[config.mk]
export PLATFORM = asap7
export DESIGN_NAME = led_shift_driver
export DESIGN_NICKNAME = d
export VERILOG_FILES = /design/src/rtl/led_drv_pkg.sv /design/src/rtl/led_tick_gen.sv /design/src/rtl/led_shift_driver.sv
export SDC_FILE = /design/constraint.sdc
export NUM_CORES = 1
export LEC_CHECK = 0
export BUFFER_PORTS_ARGS = -buffer_cell BUFx2_ASAP7_75t_R
export CORE_ASPECT_RATIO = 1.25
export CORE_MARGIN = 1
export CORE_UTILIZATION = 40
export CORNER = TC
export CTS_CLUSTER_SIZE = 24
export DETAILED_ROUTE_END_ITERATION = 6
export MAX_ROUTING_LAYER = M5
export PLACE_DENSITY = 0.65
export SLEW_MARGIN = 5
export SYNTH_ARGS = -nofsm -noshare
export SYNTH_HDL_FRONTEND = slang
export SYNTH_SLANG_ARGS = --single-unit
[constraint.sdc]
# times in ps, capacitances in fF
create_clock -name i_clk -period 338 [get_ports i_clk]
set_input_delay 33.8 -clock i_clk [delete_from_list [all_inputs] [get_ports i_clk]]
set_output_delay 33.8 -clock i_clk [all_outputs]
set_load 0.5 [all_outputs]
[src/rtl/led_drv_pkg.sv]
// Shared types and elaboration-time helpers for the LED shift-register driver.
package led_drv_pkg;

    typedef enum logic [1:0] {
        IDLE     = 2'd0,
        SHIFT_LO = 2'd1,
        SHIFT_HI = 2'd2,
        LATCH    = 2'd3
    } state_t;

    // Counter width for values 0..v-1; never narrower than one bit.
    function automatic int clog2(input int v);
        int r;
        r = 0;
        while ((1 << r) < v) r++;
        return (r < 1) ? 1 : r;
    endfunction

    function automatic int latch_cyc(input int clk_div);
        return 2 * clk_div;
    endfunction

endpackage

[src/rtl/led_tick_gen.sv]
// Shift-clock phase divider: one-cycle tick every CLK_DIV cycles, realigned by i_restart.
module led_tick_gen
    import led_drv_pkg::*;
#(
    parameter int CLK_DIV = 2
) (
    input  logic i_clk,
    input  logic i_rst,
    input  logic i_restart,
    output logic o_tick
);

    localparam int CW = clog2(CLK_DIV);
    localparam logic [CW-1:0] LOAD = CW'(CLK_DIV - 1);

    logic [CW-1:0] cnt;

    always_ff @(posedge i_clk or posedge i_rst) begin
        if (i_rst) begin
            cnt <= LOAD;
        end else if (i_restart || cnt == '0) begin
            cnt <= LOAD;
        end else begin
            cnt <= cnt - 1'b1;
        end
    end

    assign o_tick = (cnt == '0);

endmodule

[src/rtl/led_shift_driver.sv]
// Serial driver for 74HC595-style chains: shifts CHANNELS words out on a shared
// divided shift clock, then strobes the storage latch.
module led_shift_driver
    import led_drv_pkg::*;
#(
    parameter int DATA_W       = 16,
    parameter int CHANNELS     = 1,
    parameter int CLK_DIV      = 2,
    parameter int LSB_FIRST    = 0,
    parameter int AUTO_REFRESH = 0
) (
    input  logic                         i_clk,
    input  logic                         i_rst,
    input  logic [CHANNELS*DATA_W-1:0]   i_data,
    input  logic                         i_valid,
    output logic                         o_ready,
    output logic [CHANNELS-1:0]          o_LEDdata,
    output logic                         o_LEDclk,
    output logic                         o_LEDlatch,
    output logic                         o_done
);

    localparam int BW = clog2(DATA_W);
    localparam int LW = clog2(latch_cyc(CLK_DIV));
    localparam logic [BW-1:0] BIT_LAST = BW'(DATA_W - 1);
    localparam logic [LW-1:0] LAT_LAST = LW'(latch_cyc(CLK_DIV) - 1);

    state_t                       state, state_n;
    logic [CHANNELS*DATA_W-1:0]   shadow, src;
    logic                         loaded;
    logic                         accept, start, tick;
    logic [BW-1:0]                bit_idx, bit_n, sel;
    logic [LW-1:0]                lat_cnt;
    logic [CHANNELS-1:0]          data_n;

    led_tick_gen #(.CLK_DIV(CLK_DIV)) u_tick (
        .i_clk     (i_clk),
        .i_rst     (i_rst),
        .i_restart (start),
        .o_tick    (tick)
    );

    always_comb begin
        state_n = state;
        accept  = 1'b0;
        start   = 1'b0;
        case (state)
            IDLE: begin
                if (i_valid) begin
                    accept  = 1'b1;
                    start   = 1'b1;
                    state_n = SHIFT_LO;
                end else if (AUTO_REFRESH != 0 && loaded) begin
                    start   = 1'b1;
                    state_n = SHIFT_LO;
                end
            end
            SHIFT_LO: if (tick) state_n = SHIFT_HI;
            SHIFT_HI: if (tick) state_n = (bit_idx == BIT_LAST) ? LATCH : SHIFT_LO;
            LATCH:    if (lat_cnt == LAT_LAST) state_n = IDLE;
            default:  state_n = IDLE;
        endcase
    end

    // Bit index for the coming cycle, so the data line is registered alongside the clock.
    always_comb begin
        bit_n = bit_idx;
        if (start) begin
            bit_n = '0;
        end else if (state == SHIFT_HI && tick && bit_idx != BIT_LAST) begin
            bit_n = bit_idx + 1'b1;
        end
    end

    assign sel = (LSB_FIRST != 0) ? bit_n : (BIT_LAST - bit_n);
    // On the accept edge the shadow is not yet loaded, so the first bit comes straight from i_data.
    assign src = accept ? i_data : shadow;

    for (genvar c = 0; c < CHANNELS; c++) begin : g_ch
        logic [DATA_W-1:0] chan;
        assign chan      = src[c*DATA_W +: DATA_W];
        assign data_n[c] = chan[sel];
    end

    always_ff @(posedge i_clk or posedge i_rst) begin
        if (i_rst) begin
            state      <= IDLE;
            shadow     <= '0;
            loaded     <= 1'b0;
            bit_idx    <= '0;
            lat_cnt    <= '0;
            o_LEDdata  <= '0;
            o_LEDclk   <= 1'b0;
            o_LEDlatch <= 1'b0;
            o_done     <= 1'b0;
        end else begin
            state   <= state_n;
            bit_idx <= bit_n;
            if (accept) begin
                shadow <= i_data;
                loaded <= 1'b1;
            end
            lat_cnt    <= (state == LATCH && state_n == LATCH) ? lat_cnt + 1'b1 : '0;
            o_LEDclk   <= (state_n == SHIFT_HI);
            o_LEDlatch <= (state_n == LATCH);
            o_LEDdata  <= (state_n == SHIFT_LO || state_n == SHIFT_HI) ? data_n : '0;
            o_done     <= (state == LATCH && state_n == IDLE);
        end
    end

    assign o_ready = (state == IDLE);

endmodule

==> flow_summary.toml, run 1 <==
[final_layout]
antenna_cells = 0
nets = 233
area_delta_synth_final_pct = 25.9
drive_gt1_share_pct = 37.2
fin_area_um2 = 27.7

[sta]
clock.fmax_ghz = 3.04
relSlewSlack_pct = 64.3
fin_skew_ps = 4.52
finalSetupViolCount = 0
slew_viol_final = 0
holdWs_ps = 3.84
rsz0062_at_grt = "false"
hold_violations = 0
worst_pin_slew_ps = 114
setup-tns-final_ps = 0
setup_ws_ps = 8.66
final.min_clock_period_ps = 329
fin_crit_sh_pct = 97.4

[worst_hold_path]
hold_class = "input pin to asynchronous set/reset pin"

[setup_path]
slowest_delay_ps = 83
path_cells = "AND3x1 > BUFx6f > NOR2x1 > AO21x1 > OR2x2 > OA211x2 > OR4x1 > AO22x2"
required_ps = 385
path_class = "flop to flop"
r2r_end = "o_LEDdata"
cp_max_fo = 27
r2r_start = "state[0]"
rr_worst_depth = 8
crit_slowest_cell = "DFFASRHQNx1"
r2r_setup_slack_ps = 9
cp-start-kind = "flop"
endpoint_kind = "flop"
cp.arrival_ps = 376

[synthesis]
ys.flop_type = "DFFASRHQNx1"
synth_cell_types = 27
synth.most_common_cell = "DFFASRHQNx1"
yosys-top-cells-count = "DFFASRHQNx1 (29), NOR2x1 (24), AO21x1 (22)"
synthCells = 152
synth_area_um2 = 22.0
yosys_register_bits = 29
yosys.area.top_type = "DFFASRHQNx1"
synthArstFlopShare_pct = 100
yosysSeqAreaShare_pct = 49.9
synth_area_leaders = "DFFASRHQNx1 (50%), NOR2x1 (9.5%), AO21x1 (8.7%)"
yosys.area.top_type_share_pct = 49.9
synth_area_per_cell_um2 = 0.145
ys_warn_count = 1

[clocking]
clk_latency_ps = 50
cts_root_buf = "BUFx2"
clock_path_buffers = 2
htreeDepth = 2
cts.clk_slew.worst_paths_ps = 29
post-cts-setup-buffers = 0
cts_buffers = 5
clock-sinks = 29
cts_tree = "built"

[power_and_ir_drop]
leakagePower_uw = 0.0178
powerDensity_nw_per_um2 = 20900
max-vdd-ir-drop_mv = 3.54
total_power_uw = 580

[place]
place_ws_ps = 13.1
io_buffers = 23
place_hpwl_um = 306
place_area_um2 = 26.6
place.gp.congestion = 0.553

[die]
coreArea_um2 = 53.4
fp.dieH_um = 10.3
rows = 30
dieArea_um2 = 88.9
initial_core_util_pct = 41.3
die_w_um = 8.64
ios = 24

[global_route]
grt-ovfl-total = 0
grt-busiest-layer = "M3"
m2_usage_pct = 10.9
grt_pass1_wl_um = 662
use_m3_pct = 12.4
grt_pass1_vias = 1544
grt_max_degree = 28
groute.usage.overall_pct = 7.50
use_m4_pct = 1.82

[route]
wl_per_cell_um = 1.43
vias_per_cell = 5.59
vias = 1536
drt-initial-drc-count = 28
drcViolationCount = 0
postRouteWirelength_um = 392
dr.pass1.iters = 3
final_antenna_net_count = 0

[outcome]
status = "completed"

[flow_run]
drv_cap = 0
## layer usage
layer	share of wire [%]	wire (µm)
M2	35	138
M6	0	0
M4	5.4	21
M7	0	0
M3	54	212
M5	5.1	20
## worst max path at each step
stage,from,end,depth (start not counted)
after CTS,state[0],o_LEDdata,8
after floorplan,u_tick.cnt,o_LEDdata,8
final,state[0],o_LEDdata,8
after global placement,state[0],o_LEDdata,8
after detailed placement,state[0],o_LEDdata,8
after global routing,state[0],o_LEDdata,8
## flip-flops by register name, summed over array words and instances, names as in the netlist
signal	cells
o_done	1
u_tick.cnt	1
shadow	16
o_LEDlatch	1
state	2
lat_cnt	2
o_LEDdata	1
bit_idx	4
o_LEDclk	1
## critical path, delay by kind of cell, from the launching register on
kind	cells	cell delay, ps
simple gates	4	116
compound gates	3	87
buf+inv	1	32
flops	1	83
## through the flow
step,utilization [%],instances
after floorplan,-,180
after global placement,49.9,263
after detailed placement,49.9,263
after CTS,51.4,271
after global routing,52.0,275
final,52.0,275
## timing repair
action                                 CTS  global route
resized for setup                        0             0
hold buffers                             0             4
endpoints found under the hold margin    0             4
## final cells by class
cell class,count,area [µm²]
Fill cell,293,25.6
Sequential cell,29,11.0
Multi-Input combinational cell,98,9.35
Timing Repair Buffer,36,2.81
Tap cell,60,1.75
Tie cell,29,1.27
Clock buffer,8,0.846
Inverter,15,0.729
## kinds of logic (layout without fill, tap and decap cells)
kind of cell	count (synthesis)	count (layout)	synth area share [%]
and+or+nand+nor	60	60	24.5
AOI/OAI and AO/OA	37	37	17.2
DFF	29	29	49.9
buffers and inverters	24	59	7.48
other	1	29	0.199
xor gates and xnor gates	1	1	0.728
## where the power goes
group | leakage [µW] | switching [µW] | internal, µW
Combinational | 0.0117 | 142 | 164
Clock | 0.00102 | 34.4 | 42.5
Sequential | 0.00501 | 29.8 | 168
Total | 0.0178 | 206 | 374
## placed cells by master, fill, tap and decap left out, drive strengths merged, types with 2 or more instances in the layout
cell type | synthesis | layout
BUF | 9 | 44
DFFASRHQN | 29 | 29
TIEHI | 1 | 29
NOR2 | 24 | 24
AO21 | 22 | 22
INV | 15 | 15
OR2 | 11 | 11
AND2 | 8 | 8
OA211 | 7 | 7
NAND2 | 6 | 6
OR3 | 4 | 4
OA21 | 3 | 3
OR4 | 3 | 3
AND3 | 2 | 2
No activity file was read; power rests on OpenSTA's default activity.
==> inputs of run 2 (changes only) <==
--- a/config.mk
+++ b/config.mk
@@ -5,6 +5,7 @@
 export SDC_FILE = /design/constraint.sdc
 export NUM_CORES = 1
 export LEC_CHECK = 0
+export ABC_AREA = 1
 export BUFFER_PORTS_ARGS = -buffer_cell BUFx2_ASAP7_75t_R
 export CORE_ASPECT_RATIO = 1.25
 export CORE_MARGIN = 1
@@ -13,7 +14,7 @@
 export CTS_CLUSTER_SIZE = 24
 export DETAILED_ROUTE_END_ITERATION = 6
 export MAX_ROUTING_LAYER = M5
-export PLACE_DENSITY = 0.65
+export PLACE_DENSITY = 0.66
 export SLEW_MARGIN = 5
 export SYNTH_ARGS = -nofsm -noshare
 export SYNTH_HDL_FRONTEND = slang
==> constraint.sdc (replaced) <==
# times in ps, capacitances in fF
create_clock -name i_clk -period 263 [get_ports i_clk]
set_input_delay 26.3 -clock i_clk [delete_from_list [all_inputs] [get_ports i_clk]]
set_output_delay 26.3 -clock i_clk [all_outputs]
set_load 0.5 [all_outputs]
==> run 2 against run 1 <==
Against the previous run:
- the flow now finishes with violations (setup timing)
- combinational power increased by 76%
- first-iteration DRC count unchanged
- utilization increased by 4.0 points
- total power increased by 45%
- via count increased by 14%
- global-route usage increased by 0.57 points
- area after synthesis increased by 14%
- register-to-register slack got worse by 24 ps
- clock skew decreased by 0.35 ps
- worst setup slack got worse by 24 ps
- sequential power increased by 13%
- critical path type unchanged
==> flow_summary.toml, run 2 <==
[global_route]
grt_max_degree = 30
grt-ovfl-total = 0
groute.usage.overall_pct = 8.07
grt_pass1_vias = 1756
grt_pass1_wl_um = 764

[setup_path]
r2r_setup_slack_ps = -15
path_class = "flop to flop"
cp.arrival_ps = 311
cp-start-kind = "flop"
startpoint = "state[0]"
r2r_start = "state[0]"
required_ps = 296
r2r_end = "o_LEDdata"
endpoint_kind = "flop"
endpoint = "o_LEDdata"
cp_max_fo = 4
rr_worst_depth = 11

[die]
rows = 32
dieArea_um2 = 98.7
coreArea_um2 = 60.7
die_w_um = 9.09
ios = 24
fp.dieH_um = 10.9
initial_core_util_pct = 41.4

[route]
vias = 1752
dr.pass1.iters = 3
drcViolationCount = 0
postRouteWirelength_um = 438
vias_per_cell = 5.06
wl_per_cell_um = 1.27
final_antenna_net_count = 0
drt-initial-drc-count = 28

[synthesis]
yosys.area.top_type = "DFFASRHQNx1"
synthCells = 193
yosys-top-cells-count = "INVx1 (44), DFFASRHQNx1 (29), NAND2x1 (21)"
yosys_register_bits = 29
ys_warn_count = 1
synth_area_um2 = 25.1
synth.most_common_cell = "INVx1"
synth_cell_types = 25
synth_area_per_cell_um2 = 0.130
synthArstFlopShare_pct = 100
yosysSeqAreaShare_pct = 43.8
synth_area_leaders = "DFFASRHQNx1 (44%), INVx1 (7.7%), NAND2x1 (7.3%)"
ys.flop_type = "DFFASRHQNx1"
yosys.area.top_type_share_pct = 43.8

[sta]
worst_pin_slew_ps = 89.2
finalSetupViolCount = 1
final.min_clock_period_ps = 278
setup_ws_ps = -15.4
fin_crit_sh_pct = 106
slew_viol_final = 0
holdWs_ps = 5.63
hold_violations = 0
rsz0062_at_grt = "true"
fin_skew_ps = 4.17
setup-tns-final_ps = -15.4
relSlewSlack_pct = 72.1
clock.fmax_ghz = 3.59

[final_layout]
final_common_cell = "INVx1"
nets = 301
fin_cells = 346
area_delta_synth_final_pct = 35.2
antenna_cells = 0
drive_gt1_share_pct = 36.9
fin_area_um2 = 34.0
final_cell_mix = "INVx1 (41), BUFx2 (35), DFFASRHQNx1 (29), TIEHIx1 (29), BUFx3 (26)"
largest_reg_flops = 16
largest-register = "shadow"
top_regs = "shadow x16, bit_idx x4"
n_fill_cell = 348

[clocking]
clock_path_buffers = 2
cts_root_buf = "BUFx2"
cts_tree = "built"
clk_latency_ps = 50
cts.clk_slew.worst_paths_ps = 28
htreeDepth = 2
cts_buffers = 5
clock-sinks = 29

[power_and_ir_drop]
sw_frac_of_total_pct = 42.5
clock_power_share_pct = 9.3
leakagePower_uw = 0.0237
seq_power_share_pct = 26.7
comb_power_share_pct = 63.9
powerDensity_nw_per_um2 = 24700
p_int_uw = 482
max-vdd-ir-drop_mv = 4.95
p_sw_uw = 356

[place]
io_buffers = 23
dp_cells = 325
place_area_um2 = 31.7
place_ws_ps = -21.2
place_hpwl_um = 349
place.gp.congestion = 0.518

[flow_run]
drv_cap = 0

[outcome]
status = "finished, violations left"
failed_checks = "setup timing"

[worst_hold_path]
hold_class = "input pin to asynchronous set/reset pin"
run 2: cell count changes in the layout (fill, tap and decap cells not counted), moves of 9 or more:
cell,change
AO21x1,-9
AOI21x1,+15
BUFx3,+18
INVx1,+28
NAND2x1,+13
OA21x2,+10
OAI21x1,+10
OR2x2,-10
run 2: cell type report:
type,count,area (µm²),area share (%)
multi-input combinational,109,11.8,34.8
timing repair buffer,60,5.12,15.1
clock buffer,7,0.612,1.80
sequential,29,11.0,32.4
inverter,48,2.29,6.74
tap,64,1.87,5.50
tie,29,1.27,3.74
run 2: metal layers:
| metal | share of wire, % | GRT usage, % | vias up | wire (µm) |
|---|---|---|---|---|
| M7 | 0 | - | - | 0 |
| M6 | 0 | - | 0 | 0 |
| M5 | 4.1 | 2.53 | 0 | 18 |
| M4 | 4.6 | 1.86 | 20 | 20 |
| M3 | 56 | 13.4 | 54 | 245 |
| M2 | 35 | 12.2 | 949 | 152 |
| M1 | - | - | 729 | - |
run 2: worst max-delay path, cell delays in order, from the launching register on:
cell         delay, ps
DFFASRHQNx1         63
BUFx6f              26
NAND2x2             16
NOR2x2              18
AOI21x1             24
NAND2x2             23
BUFx3               26
AOI21x1             13
AOI21x1             13
NAND2x1             15
NAND2x1             11
AOI21x1             12
run 2: cell families after synthesis:
logic type | count (synthesis) | share of synthesized area, %
xor+xnor | 1 | 0.639
buf+inv | 54 | 11.0
flops | 29 | 43.8
other cells | 1 | 0.174
simple gates | 57 | 23.0
compound gates | 51 | 21.4
run 2: through the flow:
| stage | util [%] | total power (µW) |
|---|---|---|
| 5_1_grt | 56.0 | 876 |
| 3_3_place_gp | 52.2 | 712 |
| 6_report | 56.0 | 839 |
| 4_1_cts | 55.5 | 837 |
| 2_1_floorplan | - | 608 |
| 3_5_place_dp | 52.2 | 715 |
run 2: how the worst min path moves through the flow:
stage | from | to | slack [ps] | depth (start not counted)
after floorplan | i_data[13] | shadow[13] | 33 | 2
after global placement | i_data[13] | shadow[13] | 53 | 3
after detailed placement | i_data[13] | shadow[13] | 53 | 3
after CTS | i_data[12] | shadow[12] | 1 | 3
after global routing | i_data[1] | shadow[1] | 6 | 4
final | i_rst | lat_cnt[0] | 6 | 3
run 2: what timing repair did:
action / CTS / global route
cloned: 0 / 0
gates resized for setup: 7 / 2
hold buffers: 5 / 1
pin swaps: 8 / 5
endpoints found under the setup margin: 1 / 2
endpoints found under the hold margin: 5 / 1
setup buffers: 6 / 2
run 2: power groups by stage:
stage | sequential, µW | combinational, µW | clock (µW)
4_1_cts | 225 | 533 | 80.2
3_5_place_dp | 230 | 485 | 0
6_report | 224 | 536 | 78.4
2_1_floorplan | 233 | 375 | 0
3_3_place_gp | 230 | 483 | 0
5_1_grt | 227 | 565 | 83.3
==> inputs of run 3 (changes only) <==
--- a/config.mk
+++ b/config.mk
@@ -14,7 +14,7 @@
 export CTS_CLUSTER_SIZE = 24
 export DETAILED_ROUTE_END_ITERATION = 6
 export MAX_ROUTING_LAYER = M5
-export PLACE_DENSITY = 0.66
+export PLACE_DENSITY = 0.64
 export SLEW_MARGIN = 5
 export SYNTH_ARGS = -nofsm -noshare
 export SYNTH_HDL_FRONTEND = slang
==> constraint.sdc (replaced) <==
# times in ps, capacitances in fF
create_clock -name i_clk -period 300 [get_ports i_clk]
set_input_delay 30 -clock i_clk [delete_from_list [all_inputs] [get_ports i_clk]]
set_output_delay 30 -clock i_clk [all_outputs]
set_load 0.5 [all_outputs]
==> run 3 against run 2 <==
Against the previous run:
- the run now ends clean
- wire length is 3.0% lower
- largest cell class unchanged
- worst setup slack better by 28 ps
- maximum frequency is 3.2% lower
- register-to-register slack better by 28 ps
- final area is 4.9% lower
- via count is 4.5% lower
- critical path depth stayed put
- worst hold slack better by 1.9 ps
- flip-flop and latch count stayed put
- die area stayed put
- first-iteration DRC count is 21% lower
- critical endpoint unchanged
==> flow_summary.toml, run 3 (same netlist as run 2, synthesis figures left out) <==
[sta]
relSlewSlack_pct = 72.4
fin_crit_sh_pct = 95.9
final.min_clock_period_ps = 288
hold_violations = 0
worst_pin_slew_ps = 88.4
rsz0062_at_grt = "false"
finalSetupViolCount = 0
setup-tns-final_ps = 0
fin_skew_ps = 4.24
clock.fmax_ghz = 3.48
holdWs_ps = 7.51
slew_viol_final = 0

[die]
fp.dieH_um = 10.9
rows = 32
ios = 24
coreArea_um2 = 60.7
die_w_um = 9.09
initial_core_util_pct = 41.4
dieArea_um2 = 98.7

[setup_path]
r2r_end = "o_LEDdata"
cp.arrival_ps = 320
cp.buffers_inverters = 3
slowest_delay_ps = 63
timing.critical_path.mode_cell = "AOI21x1"
cp_max_fo = 8
cp-start-kind = "flop"
r2r_start = "state[1]"
endpoint_kind = "flop"
crit_slowest_cell = "DFFASRHQNx1"
path_class = "flop to flop"
rr_worst_depth = 11
r2r_setup_slack_ps = 12
required_ps = 332
path_cells = "BUFx6f > INVx2 > NAND3x2 > AOI21x1 > NAND2x2 > INVx6 > NAND2x1 > AOI21x1 > AOI21x1 > NAND2x1 > AOI21x1"
path_delay_family = "simple AND/OR/NAND/NOR gates"

[final_layout]
final-seq-area_um2 = 11.0
area_delta_synth_final_pct = 28.7
n_fill_cell = 366
nets = 283
largest-register = "shadow"
drive_gt1_share_pct = 30.9
top_regs = "shadow x16, bit_idx x4"
antenna_cells = 0
final_common_cell = "INVx1"
fin_cells = 329
multi_input_area_um2 = 11.6
final_cell_mix = "INVx1 (42), BUFx2 (34), DFFASRHQNx1 (29), TIEHIx1 (29), NAND2x1 (21)"
largest_reg_flops = 16
finish.utilization_pct = 53.3

[route]
postRouteWirelength_um = 425
vias = 1674
wl_per_cell_um = 1.29
drt-initial-drc-count = 22
dr.pass1.iters = 2
vias_per_cell = 5.09
final_antenna_net_count = 0
drcViolationCount = 0

[clocking]
htreeDepth = 2
cts_buffers = 5
cts_root_buf = "BUFx2"
clock-sinks = 29
cts_tree = "built"
clock_path_buffers = 2
cts.clk_slew.worst_paths_ps = 30
clk_latency_ps = 50

[global_route]
grt_pass1_vias = 1654
grt_max_degree = 30
groute.usage.overall_pct = 7.71
grt_pass1_wl_um = 731
grt-ovfl-total = 0

[place]
io_buffers = 23
place_hpwl_um = 330
dp_cells = 311
place.gp.congestion = 0.532

[power_and_ir_drop]
powerDensity_nw_per_um2 = 21400
max-vdd-ir-drop_mv = 4.03
leakagePower_uw = 0.0213

[worst_hold_path]
hold_class = "input pin to asynchronous set/reset pin"

[outcome]
status = "completed"

[flow_run]
drv_cap = 0
-- run 3: cell count changes in the layout (fill, tap and decap cells not counted), sizes merged --
| cell | previous run | this run |
|---|---|---|
| BUF | 67 | 50 |
-- run 3: repair_timing --
item	CTS	global route
pin swaps	0	2
setup buffers	1	3
resized for setup	0	3
hold endpoints to repair	3	3
gates cloned	0	0
hold buffers	3	3
setup endpoints to repair	1	1
-- run 3: layout make-up --
cell class / instances / area share, %
multi-input combinational: 109 / 35.8
sequential: 29 / 34.0
timing repair buffer: 42 / 10.6
inverter: 48 / 6.99
tap: 64 / 5.78
tie: 29 / 3.93
clock buffer: 8 / 2.84
-- run 3: worst reg2reg max path, stage by stage (launching register included) --
cell         delay (ps)
DFFASRHQNx1          63
BUFx6f               25
INVx2                17
NAND3x2              21
AOI21x1              21
NAND2x2              35
INVx6                20
NAND2x1              17
AOI21x1              13
AOI21x1              16
NAND2x1              12
AOI21x1              11
-- run 3: through the flow --
stage	setup slack (ps)	total power (µW)	cell area, µm²
floorplan	0.172	533	26.5
global placement	1.70	588	30.4
detailed placement	0.410	589	30.4
CTS	6.65	688	31.7
global route	0.940	720	32.3
finish	12.3	691	32.3
-- run 3: layer usage --
layer | up-vias | global-route usage [%] | routed length, µm
M7 | - | - | 0
M6 | 0 | - | 0
M5 | 0 | 2.53 | 21
M4 | 19 | 1.86 | 23
M3 | 57 | 12.1 | 225
M2 | 904 | 12.4 | 155
M1 | 694 | - | -
-- run 3: power breakdown --
part           leakage, µW  internal (µW)  switching [µW]
registers          0.00483            177            23.0
clock network      0.00113           53.0            39.9
logic               0.0154            166             232
-- run 3: worst max-delay path by stage --
stage	endpoint	slack [ps]	cells after the start	from
after floorplan	o_LEDdata	0.2	10	state[0]
after global placement	o_LEDdata	2	9	state[0]
after detailed placement	o_LEDdata	0.4	10	state[0]
after CTS	o_LEDdata	7	8	bit_idx[0]
after global routing	o_LEDdata	0.9	12	state[1]
final	o_LEDdata	12	11	state[1]
